File: config.mk
export PLATFORM = asap7
export DESIGN_NAME = host_wr_splitter
export DESIGN_NICKNAME = d
export VERILOG_FILES = /design/src/rtl/host_wr_splitter.sv
export SDC_FILE = /design/constraint.sdc
export NUM_CORES = 1
export LEC_CHECK = 0
export BUFFER_PORTS_ARGS = -buffer_cell BUFx4_ASAP7_75t_R
export CAP_MARGIN = 0
export CORE_ASPECT_RATIO = 0.5
export CORE_MARGIN = 0.5
export CORE_UTILIZATION = 40
export CORNER = WC
export DETAILED_ROUTE_END_ITERATION = 10
export GPL_ROUTABILITY_DRIVEN = 0
export GPL_TIMING_DRIVEN = 0
export HOLD_SLACK_MARGIN = 8.0
export PLACE_DENSITY = 0.59
export SLEW_MARGIN = 0
export SYNTH_ARGS = -nofsm -noshare
export SYNTH_HDL_FRONTEND = slang
export SYNTH_SLANG_ARGS = --single-unit
File: constraint.sdc
# times in ps, capacitances in fF
create_clock -name clk -period 660 [get_ports clk]
set_input_delay 33 -clock clk [delete_from_list [all_inputs] [get_ports clk]]
set_output_delay 33 -clock clk [all_outputs]
set_load 2 [all_outputs]
File: src/rtl/host_wr_splitter.sv
// Burst-to-single-DW write splitter feeding the host-memory BFM.
// Flags the MSI-X doorbell write at the cycle its write handshake commits.
module host_wr_splitter #(
  parameter int                 ADDR_W    = 64,
  parameter int                 LEN_W     = 10,
  parameter logic [ADDR_W-1:0]  MSIX_ADDR = ADDR_W'(64'h0000_0000_0000_0001),
  parameter logic [31:0]        MSIX_DATA = 32'h1234_5678
) (
  input  logic              clk,
  input  logic              rst,
  input  logic              req_valid,
  output logic              req_ready,
  input  logic [ADDR_W-1:0] req_addr,
  input  logic [LEN_W-1:0]  req_len,
  input  logic              dat_valid,
  output logic              dat_ready,
  input  logic [31:0]       dat_data,
  input  logic              dat_last,
  output logic              wr_valid,
  input  logic              wr_ready,
  output logic [ADDR_W-1:0] wr_addr,
  output logic [31:0]       wr_data,
  output logic              msix_intr,
  output logic              err_len,
  output logic              busy
);

  typedef enum logic [0:0] {
    ST_IDLE  = 1'b0,
    ST_BURST = 1'b1
  } state_t;

  state_t              state_r, state_s;
  logic [ADDR_W-1:0]   cur_addr_r, cur_addr_s;
  logic [LEN_W-1:0]    cnt_r, cnt_s;
  logic                req_ready_r;
  logic                wr_valid_r, wr_valid_s;
  logic [ADDR_W-1:0]   wr_addr_r, wr_addr_s;
  logic [31:0]         wr_data_r, wr_data_s;
  logic                msix_r, msix_s;
  logic                err_r, err_s;
  logic                dat_ready_s;
  logic                beat_s;
  logic                wr_hs_s;
  logic                cnt_one_s;

  function automatic logic is_doorbell(input logic [ADDR_W-1:0] a, input logic [31:0] d);
    return (a == MSIX_ADDR) && (d == MSIX_DATA);
  endfunction

  // The output register can take a new beat when empty or draining this cycle.
  assign dat_ready_s = (state_r == ST_BURST) && (!wr_valid_r || wr_ready);
  assign beat_s      = dat_valid && dat_ready_s;
  assign wr_hs_s     = wr_valid_r && wr_ready;
  assign cnt_one_s   = (cnt_r == LEN_W'(1));

  // Next-state, address/count and output-stage computation.
  always_comb begin
    state_s    = state_r;
    cur_addr_s = cur_addr_r;
    cnt_s      = cnt_r;
    wr_valid_s = wr_valid_r;
    wr_addr_s  = wr_addr_r;
    wr_data_s  = wr_data_r;
    msix_s     = 1'b0;
    err_s      = 1'b0;

    if (wr_hs_s) begin
      wr_valid_s = 1'b0;
      msix_s     = is_doorbell(wr_addr_r, wr_data_r);
    end else begin
      wr_valid_s = wr_valid_r;
    end

    case (state_r)
      ST_IDLE: begin
        if (req_valid && req_ready_r) begin
          cur_addr_s = req_addr;
          cnt_s      = req_len;
          if (req_len == LEN_W'(0)) begin
            err_s = 1'b1;
          end else begin
            state_s = ST_BURST;
          end
        end else begin
          state_s = ST_IDLE;
        end
      end
      ST_BURST: begin
        if (beat_s) begin
          // A beat loading in the drain cycle keeps wr_valid asserted.
          wr_valid_s = 1'b1;
          wr_addr_s  = cur_addr_r;
          wr_data_s  = dat_data;
          cur_addr_s = cur_addr_r + ADDR_W'(4);
          cnt_s      = cnt_r - LEN_W'(1);
          err_s      = (dat_last != cnt_one_s);
          if (dat_last || cnt_one_s) begin
            state_s = ST_IDLE;
          end else begin
            state_s = ST_BURST;
          end
        end else begin
          state_s = ST_BURST;
        end
      end
      default: begin
        state_s = ST_IDLE;
      end
    endcase
  end

  // State and output registers; reset abandons any burst and pending write.
  always_ff @(posedge clk) begin
    if (rst) begin
      state_r     <= ST_IDLE;
      cur_addr_r  <= '0;
      cnt_r       <= '0;
      req_ready_r <= 1'b0;
      wr_valid_r  <= 1'b0;
      wr_addr_r   <= '0;
      wr_data_r   <= 32'h0000_0000;
      msix_r      <= 1'b0;
      err_r       <= 1'b0;
    end else begin
      state_r     <= state_s;
      cur_addr_r  <= cur_addr_s;
      cnt_r       <= cnt_s;
      req_ready_r <= (state_s == ST_IDLE);
      wr_valid_r  <= wr_valid_s;
      wr_addr_r   <= wr_addr_s;
      wr_data_r   <= wr_data_s;
      msix_r      <= msix_s;
      err_r       <= err_s;
    end
  end

  assign req_ready = req_ready_r;
  assign dat_ready = dat_ready_s;
  assign wr_valid  = wr_valid_r;
  assign wr_addr   = wr_addr_r;
  assign wr_data   = wr_data_r;
  assign msix_intr = msix_r;
  assign err_len   = err_r;
  assign busy      = (state_r != ST_IDLE) || wr_valid_r;

endmodule

==> out/results.txt, run 1 <==
status = finished clean
Slew headroom = 0.548
RSZ-0062 raised after global routing = no
GRT Resource Usage Total = 0.132
final setup vio count = 0
Post-DP HPWL = 3560 um
Final Max Tran Viols = 0
Static Leakage = 2720 nW
Multi-input gate area = 74.9 um2
CTS Buf Count = 17
Final period util = 0.902
row count = 50
FILL cells = 1,985
crit end category = flop
Clock Skew = 11.0 ps
critical setup path kind = flop to flop
Post-Syn Area per Cell = 0.117 um2
synth warn = 1
die height = 14.6 um
chip width = 28.3 um
highest clock rate = 1.68 GHz
first-pass iteration count of the detailed router = 4
CTS tree = done
CTS sink count = 175
Power Density = 3980 nW/um2
Least-Margin Pin Slew = 145 ps
Worst EP required = 747 ps
post-route core utilization = 0.513
CP arrival = 682 ps
I/O pin cnt = 214
Clk Latency, worst-skew pair = 118 ps
first-pass GRT wire length = 6650 um
total vias in the final route = 13,509
clock power share = 0.418
clk buf depth = 2
routed len/inst = 2.70 um
Combinational Power Share = 0.198
grt total ovfl = 0
Post-DRT Antenna Nets = 0
hold path depth = 5
share of post-route cells with drive strength above 1 = 0.472
final count of hold timing violations = 0
clock period minus worst slack = 595 ps
hold crit path type = input port to flop
Post-Synthesis Cells = 1,267
setup tns final = 0 ps
pin count of the biggest net entering global routing = 19
cell area after synthesis = 149 um2
FF/Latch Area = 51.0 um2
Netlist cell types = 37
Worst-path clk slew = 24 ps
#FFs+latches synth = 175
Worst setup SP type = flop
Crit Path Max Fanout = 10
buffers added on ports = 212
R2R depth = 8
max-cap viol count = 0
Seq/Total Area, Yosys = 0.343
VDD IR max = 2.26 mV
die area = 414 um2
number of global-route vias before repair = 12,001
Iter 0 DRT Violations = 283
ANT cells = 0
Reg power frac = 0.384
Net Count, Synth = 1,379
Clock H-tree levels = 4
sw frac = 0.280
Via density = 7.91
root buffer cell = BUFx8
initial core utilization = 0.405
Hold WS = 10.7 ps
core area = 367 um2
Net Sw Power = 210 uW
Area Growth Syn to Fin = 26.9%
Nets = 1,680
total wire length = 4620 um
detailed-route DRC error count = 0
cell internal pwr = 538 uW
[metal layers]
| metal | vias to the layer above | wire, um | GRT usage |
|---|---|---|---|
| M7 | - | 0 | 0 |
| M6 | 0 | 0 | 0 |
| M5 | 2 | 139 | 0.0231 |
| M4 | 219 | 516 | 0.0487 |
| M3 | 1004 | 2100 | 0.257 |
| M2 | 7348 | 1860 | 0.314 |
| M1 | 4936 | - | - |
[what timing repair did]
action / CTS / global route
setup buffers: 0 / 0
hold buffers: 70 / 0
hold endpoints to repair: 62 / 0
resized for setup: 0 / 0
[Yosys cell counts (all sizes together)]
library cell / n / share of area
OR5: 12 / 0.0097
AOI211: 3 / 0.0035
OA222: 1 / 0.0012
OAI22: 3 / 0.0029
NAND2: 96 / 0.056
AOI22: 6 / 0.0059
AO222: 3 / 0.0035
OR4: 66 / 0.046
XOR2: 1 / 0.0011
OA21: 37 / 0.025
NOR3: 6 / 0.0065
INV: 178 / 0.052
AO21: 52 / 0.031
AO32: 11 / 0.0086
AND4: 29 / 0.020
AND3: 13 / 0.0077
DFFHQN: 175 / 0.34
BUF: 199 / 0.10
OR3: 54 / 0.032
AO211: 2 / 0.0031
NOR2: 22 / 0.013
AO221: 3 / 0.0029
OA211: 112 / 0.088
AND5: 17 / 0.013
AOI21: 30 / 0.024
AND2: 16 / 0.0094
OAI21: 22 / 0.017
AO22: 49 / 0.044
OR2: 49 / 0.029
[power groups by stage]
stage | combinational (mW) | sequential (mW) | clock [mW]
global placement | 0.141 | 0.296 | 0
global route | 0.155 | 0.289 | 0.323
CTS | 0.148 | 0.288 | 0.314
floorplan | 0.0959 | 0.292 | 0
detailed placement | 0.142 | 0.296 | 0
finish | 0.149 | 0.288 | 0.313
[worst paths after layout]
path | startpoint | endpoint | slack, ps
hold / removal | dat_last | state_r | 11
setup reg to reg | cur_addr_r[4] | cur_addr_r[62] | 65
setup / recovery | cur_addr_r[4] | cur_addr_r[62] | 65
hold reg to reg | cnt_r[9] | cnt_r[9] | 112
[sequential cells by signal (all words and copies together), names as in the netlist]
name,count
cur_addr_r,64
wr_addr,64
wr_data,32
cnt_r,10
err_len,1
msix_intr,1
req_ready,1
state_r,1
wr_valid,1
[final cells by class]
class                      count  share of cell area
buffer                       199              0.0791
clock buffer                  21              0.0362
clock inverter                11              0.0147
inverter                     178              0.0413
multi-input combinational    715               0.397
sequential                   175               0.270
tap                          126              0.0195
timing repair buffer         282               0.142
[critical path, cell delays in order (launching register included)]
cell	delay, ps
DFFHQNx1	107
OR5x2	106
BUFx6f	43
OR4x2	87
OR3x1	63
BUFx6f	41
OR4x1	59
AO21x1	35
AOI21x1	18
[cells by family after synthesis]
family	share of synthesized area
AND/OR/NAND/NOR	0.243
buffers and inverters	0.153
AO/OA/AOI/OAI	0.260
flip-flops	0.343
XOR/XNOR	0.00108
[through the flow]
stage               setup slack (ps)  std cells  total power [mW]  cell area [um2]
floorplan                        122       1267             0.388              149
global route                    61.1       1707             0.766              189
finish                          64.6       1707             0.751              189
global placement                83.6       1605             0.437              174
detailed placement              80.5       1605             0.438              174
CTS                             73.7       1707             0.750              189
[layout by cell type (no fill, tap or decap), types with 3 or more instances in the layout]
| cell type | count |
|---|---|
| OR5x2 | 3 |
| BUFx3 | 6 |
| BUFx24 | 3 |
| AND2x2 | 16 |
| INVx1 | 178 |
| AO22x1 | 46 |
| OA21x2 | 37 |
| AO221x1 | 3 |
| AND4x1 | 29 |
| AND3x1 | 13 |
| AOI211x1 | 3 |
| OR4x1 | 61 |
| AO222x2 | 3 |
| AOI21x1 | 30 |
| BUFx4 | 212 |
| BUFx2 | 258 |
| NOR2x1 | 22 |
| AO32x1 | 11 |
| OA211x2 | 112 |
| OAI22x1 | 3 |
| BUFx6f | 4 |
| NOR3x1 | 6 |
| BUFx16f | 16 |
| AO21x1 | 51 |
| OR4x2 | 5 |
| OR3x1 | 54 |
| AO22x2 | 3 |
| AOI22x1 | 6 |
| AND5x1 | 17 |
| DFFHQNx1 | 175 |
| NAND2x1 | 96 |
| OR2x2 | 47 |
| OR5x1 | 9 |
| OAI21x1 | 22 |
No activity file was read; power rests on OpenSTA's default activity.
==> run 2, diff against run 1 <==
--- a/config.mk
+++ b/config.mk
@@ -9,13 +9,13 @@
 export CAP_MARGIN = 0
 export CORE_ASPECT_RATIO = 0.5
 export CORE_MARGIN = 0.5
-export CORE_UTILIZATION = 40
+export CORE_UTILIZATION = 55
 export CORNER = WC
 export DETAILED_ROUTE_END_ITERATION = 10
 export GPL_ROUTABILITY_DRIVEN = 0
 export GPL_TIMING_DRIVEN = 0
 export HOLD_SLACK_MARGIN = 8.0
-export PLACE_DENSITY = 0.59
+export PLACE_DENSITY = 0.77
 export SLEW_MARGIN = 0
 export SYNTH_ARGS = -nofsm -noshare
 export SYNTH_HDL_FRONTEND = slang
==> out/results.txt, run 2 (synthesis results as in run 1) <==
Final Max Tran Viols = 0 (unchanged)
Crit Path Max Fanout = 10 (unchanged)
Clock Skew = 9.78 ps (was 11.0 ps)
Post-DP HPWL = 3350 um (was 3560 um)
routed len/inst = 2.63 um (was 2.70 um)
Worst-path clk slew = 22 ps (was 24 ps)
Hold Crit Endpoint = state_r (unchanged)
Static Leakage = 2710 nW (was 2720 nW)
RSZ-0062 raised after global routing = no (unchanged)
status = finished clean (unchanged)
Power Density = 3940 nW/um2 (was 3980 nW/um2)
hold path depth = 5 (unchanged)
final count of hold timing violations = 0 (unchanged)
sw frac = 0.269 (was 0.280)
grt total ovfl = 0 (unchanged)
R2R depth = 8 (unchanged)
Worst path slowest cell = OR5x2 (was DFFHQNx1)
final instance area = 186 um2 (was 189 um2)
I/O pin cnt = 214 (unchanged)
R2R setup slack = 69 ps (was 65 ps)
initial core utilization = 0.566 (was 0.405)
buffers added on ports = 212 (unchanged)
cell internal pwr = 534 uW (was 538 uW)
Iter 0 DRT Violations = 352 (was 283)
Post-DRT Antenna Nets = 0 (unchanged)
row count = 42 (was 50)
total vias in the final route = 13,433 (was 13,509)
Slew headroom = 0.526 (was 0.548)
setup tns final = 0 ps (unchanged)
cells along the critical path = OR5x2, BUFx6f, OR4x2, OR3x1, BUFx6f, OR4x1, AO21x1, AOI21x1 (unchanged)
routed length on M3 = 1970 um (was 2100 um)
placed inst area = 173 um2 (was 174 um2)
Power Total = 734 uW (was 751 uW)
root buffer cell = BUFx8 (unchanged)
GRT Resource Usage Total = 0.171 (was 0.132)
slowest stage delay, CP = 107 ps (about the same)
worst min-delay path startpoint = dat_last (unchanged)
most frequent cells in the layout = 258 x BUFx2, 212 x BUFx4, 178 x INVx1 (unchanged)
CTS Buf Count = 17 (unchanged)
chip width = 24.3 um (was 28.3 um)
hold crit path type = input port to flop (unchanged)
core area = 263 um2 (was 367 um2)
CTS sink count = 175 (unchanged)
clock period minus worst slack = 591 ps (was 595 ps)
Combinational Power Share = 0.202 (was 0.198)
R2R Path Start = cur_addr_r[6] (was cur_addr_r[4])
Net Sw Power = 197 uW (was 210 uW)
total wire length = 4390 um (was 4620 um)
crit end category = flop (unchanged)
Least-Margin Pin Slew = 152 ps (was 145 ps)
Clk Latency, worst-skew pair = 117 ps (was 118 ps)
final setup vio count = 0 (unchanged)
Worst EP required = 747 ps (about the same)
die height = 12.6 um (was 14.6 um)
Reg power frac = 0.393 (was 0.384)
detailed-route DRC error count = 0 (unchanged)
critical setup path kind = flop to flop (unchanged)
CTS tree = done (unchanged)
commonest non-fill, non-tap cell in the layout = BUFx2 (unchanged)
first-pass GRT wire length = 6490 um (was 6650 um)
Area Growth Syn to Fin = 25.3% (was 26.9%)
CP most frequent cell = BUFx6f (unchanged)
clock power share = 0.404 (was 0.418)
clk buf depth = 2 (unchanged)
FILL cells = 1,434 (was 1,985)
FF-to-FF End = cur_addr_r[62] (unchanged)
ANT cells = 0 (unchanged)
VDD IR max = 2.73 mV (was 2.26 mV)
die area = 306 um2 (was 414 um2)
Via density = 8.07 (was 7.91)
highest clock rate = 1.69 GHz (was 1.68 GHz)
pin count of the biggest net entering global routing = 17 (was 19)
max-cap viol count = 0 (unchanged)
share of post-route cells with drive strength above 1 = 0.472 (unchanged)
CP arrival = 679 ps (was 682 ps)
Nets = 1,680 (unchanged)
Clock H-tree levels = 4 (unchanged)
M2 WL = 1550 um (was 1860 um)
Final period util = 0.896 (was 0.902)
postcts setup bufs = 0 (unchanged)
first-pass iteration count of the detailed router = 6 (was 4)
number of global-route vias before repair = 12,123 (was 12,001)
Worst setup SP type = flop (unchanged)
M4 WL = 725 um (was 516 um)
## run 2: worst max-delay path by stage
stage                             start              to  slack (ps)  cells after the start
after floorplan           cur_addr_r[6]  cur_addr_r[46]         122                      8
after global placement    cur_addr_r[6]  cur_addr_r[46]          87                      8
after detailed placement  cur_addr_r[6]  cur_addr_r[62]          84                      8
after CTS                 cur_addr_r[5]  cur_addr_r[62]          79                      8
after global routing      cur_addr_r[5]  cur_addr_r[46]          65                      8
final                     cur_addr_r[6]  cur_addr_r[62]          69                      8
## run 2: cell type report
class | count | area (um2) | share of cell area
multi-input cells | 715 | 74.9 | 0.402
flip-flops and latches | 175 | 51.0 | 0.274
repair buffers | 282 | 26.7 | 0.144
plain buffers | 199 | 14.9 | 0.0801
clock inverters | 9 | 1.55 | 0.00830
clock buffers | 23 | 6.91 | 0.0371
inverters | 178 | 7.79 | 0.0418
well taps | 84 | 2.45 | 0.0131
## run 2: critical path, delay by kind of cell (launching register included)
kind / cells / cell delay [ps]
AOI/OAI and AO/OA: 2 / 53
buffers and inverters: 2 / 83
DFF: 1 / 104
and+or+nand+nor: 4 / 317
## run 2: through the flow
step                 util  std cells  hold WS [ps]  setup slack, ps
floorplan               -       1267          41.5              122
global placement    0.658       1563          81.4             86.7
detailed placement  0.658       1563          82.5             84.3
CTS                 0.709       1665          10.2             78.6
global route        0.709       1665          12.0             65.0
finish              0.709       1665          11.4             68.8
## run 2: layer usage
metal / GRT usage / vias up / share of wire
M7: 0 / - / 0
M6: 0 / 0 / 0.00046
M5: 0.0398 / 6 / 0.033
M4: 0.0656 / 246 / 0.17
M3: 0.325 / 1248 / 0.45
M2: 0.406 / 6997 / 0.35
M1: - / 4936 / -
## run 2: timing repair
item	in CTS	in global routing
endpoints found under the hold margin	62	0
hold buffers	70	0
resized for setup	0	0
## run 2: power groups by stage
stage          clock network [mW]  logic [mW]  registers, mW
2_1_floorplan                   0      0.0959          0.292
3_3_place_gp                    0       0.139          0.295
3_5_place_dp                    0       0.140          0.296
4_1_cts                     0.297       0.147          0.288
5_1_grt                     0.305       0.154          0.289
6_report                    0.297       0.148          0.289
==> run 3, diff against run 2 <==
--- a/config.mk
+++ b/config.mk
@@ -8,9 +8,9 @@
 export BUFFER_PORTS_ARGS = -buffer_cell BUFx4_ASAP7_75t_R
 export CAP_MARGIN = 0
 export CORE_ASPECT_RATIO = 0.5
-export CORE_MARGIN = 0.5
 export CORE_UTILIZATION = 55
 export CORNER = WC
+export CTS_BUF_LIST = BUFx4_ASAP7_75t_R BUFx8_ASAP7_75t_R BUFx16f_ASAP7_75t_R
 export DETAILED_ROUTE_END_ITERATION = 10
 export GPL_ROUTABILITY_DRIVEN = 0
 export GPL_TIMING_DRIVEN = 0
==> out/results.txt, run 3 (synthesis results as in run 1) <==
max-cap viol count = 0 (unchanged)
Least-Margin Pin Slew = 149 ps (was 152 ps)
Worst EP required = 746 ps (was 747 ps)
Crit Path Max Fanout = 10 (unchanged)
CTS sink count = 175 (unchanged)
placed inst area = 173 um2 (unchanged)
first-pass GRT wire length = 6590 um (was 6490 um)
hold path depth = 5 (unchanged)
routed len/inst = 2.71 um (was 2.63 um)
clk buf depth = 2 (unchanged)
post-route core utilization = 0.701 (was 0.709)
core area = 263 um2 (about the same)
die area = 344 um2 (was 306 um2)
status = finished clean (unchanged)
Multi-input gate area = 74.9 um2 (unchanged)
initial core utilization = 0.565 (was 0.566)
post-CTS resize count = 0 (unchanged)
Area Growth Syn to Fin = 24.2% (was 25.3%)
ANT cells = 0 (unchanged)
CTS Buf Count = 17 (unchanged)
total wire length = 4500 um (was 4390 um)
total vias in the final route = 13,599 (was 13,433)
Static Leakage = 2690 nW (was 2710 nW)
Post-DP HPWL = 3430 um (was 3350 um)
I/O pin cnt = 214 (unchanged)
Clk Latency, worst-skew pair = 118 ps (was 117 ps)
Power Density = 3800 nW/um2 (was 3940 nW/um2)
buffers added on ports = 212 (unchanged)
postcts setup bufs = 0 (unchanged)
first-pass iteration count of the detailed router = 4 (was 6)
Worst setup SP type = flop (unchanged)
critical setup path kind = flop to flop (unchanged)
CTS tree = done (unchanged)
crit end category = flop (unchanged)
Worst-path clk slew = 21 ps (was 22 ps)
final count of hold timing violations = 0 (unchanged)
share of post-route cells with drive strength above 1 = 0.471 (was 0.472)
Clock Skew = 10.8 ps (was 9.78 ps)
FILL cells = 1,375 (was 1,434)
chip width = 25.3 um (was 24.3 um)
Via density = 8.18 (was 8.07)
commonest non-fill, non-tap cell in the layout = BUFx2 (unchanged)
CP arrival = 673 ps (was 679 ps)
RSZ-0062 raised after global routing = no (unchanged)
Final period util = 0.889 (was 0.896)
final instance area = 185 um2 (was 186 um2)
Nets = 1,679 (was 1,680)
hold crit path type = input port to flop (unchanged)
most frequent cells in the layout = 257 x BUFx2, 214 x BUFx4, 178 x INVx1 (was 258 x BUFx2, 212 x BUFx4, 178 x INVx1)
number of global-route vias before repair = 12,129 (was 12,123)
root buffer cell = BUFx8 (unchanged)
R2R depth = 8 (unchanged)
VDD IR max = 2.61 mV (was 2.73 mV)
clock period minus worst slack = 587 ps (was 591 ps)
Post-DRT Antenna Nets = 0 (unchanged)
setup tns final = 0 ps (unchanged)
detailed-route DRC error count = 0 (unchanged)
die height = 13.6 um (was 12.6 um)
final setup vio count = 0 (unchanged)
GRT Resource Usage Total = 0.156 (was 0.171)
grt total ovfl = 0 (unchanged)
Final Max Tran Viols = 0 (unchanged)
# hold bufs at CTS = 67 (was 70)
row count = 42 (unchanged)
Iter 0 DRT Violations = 296 (was 352)
FF/Latch Area = 51.0 um2 (unchanged)
Slew headroom = 0.534 (was 0.526)
highest clock rate = 1.70 GHz (was 1.69 GHz)
Clock H-tree levels = 4 (unchanged)
pin count of the biggest net entering global routing = 17 (unchanged)
## run 3: cell types whose count changed in the layout (fill, tap and decap cells not counted), sizes merged
cell / before / now
BUF: 504 / 503
CKINVDC: 3 / 0
INV: 184 / 186
## run 3: report_power, final
| group | switching [mW] | internal [mW] | leakage [nW] | total [mW] |
|---|---|---|---|---|
| Sequential | 0.0160 | 0.272 | 458 | 0.289 |
| Combinational | 0.0683 | 0.0784 | 2090 | 0.149 |
| Clock | 0.104 | 0.160 | 144 | 0.265 |
## run 3: path summary, 6_finish.rpt
check | startpoint | endpoint | slack [ps]
setup / recovery | cur_addr_r[6] | cur_addr_r[46] | 73
hold / removal | req_addr[55] | cur_addr_r[55] | 13
setup reg to reg | cur_addr_r[6] | cur_addr_r[46] | 73
hold reg to reg | cnt_r[9] | cnt_r[9] | 112
## run 3: layer usage
| metal | share of wire | routed length (um) | track usage | up-vias |
|---|---|---|---|---|
| M4 | 0.16 | 728 | 0.0600 | 229 |
| M2 | 0.35 | 1590 | 0.364 | 7089 |
| M5 | 0.045 | 203 | 0.0427 | 4 |
| M7 | 0 | 0 | 0 | - |
| M6 | 0.0011 | 5 | 0 | 0 |
| M1 | - | - | - | 4933 |
| M3 | 0.44 | 1970 | 0.296 | 1344 |
## run 3: critical path, stage by stage (launching register included)
cell and delay (ps):
DFFHQNx1 103, OR5x2 106, BUFx6f 42, OR4x2 86, OR3x1 62, BUFx6f 40
OR4x1 59, AO21x1 36, AOI21x1 20
## run 3: area by class of cell
type	count	share of cell area
clock inverter	8	0.00371
inverter	178	0.0422
multi-input combinational	715	0.406
timing repair buffer	281	0.144
sequential	175	0.276
tap	84	0.0133
clock buffer	23	0.0336
buffer	199	0.0808
## run 3: through the flow
step	power [mW]	setup WS, ps	hold slack, ps	instances
floorplan	0.388	122	41.5	1267
global placement	0.435	89.0	80.7	1563
detailed placement	0.437	86.8	81.6	1563
CTS	0.700	79.7	8.74	1661
global route	0.717	63.3	11.0	1663
finish	0.702	73.0	13.2	1663
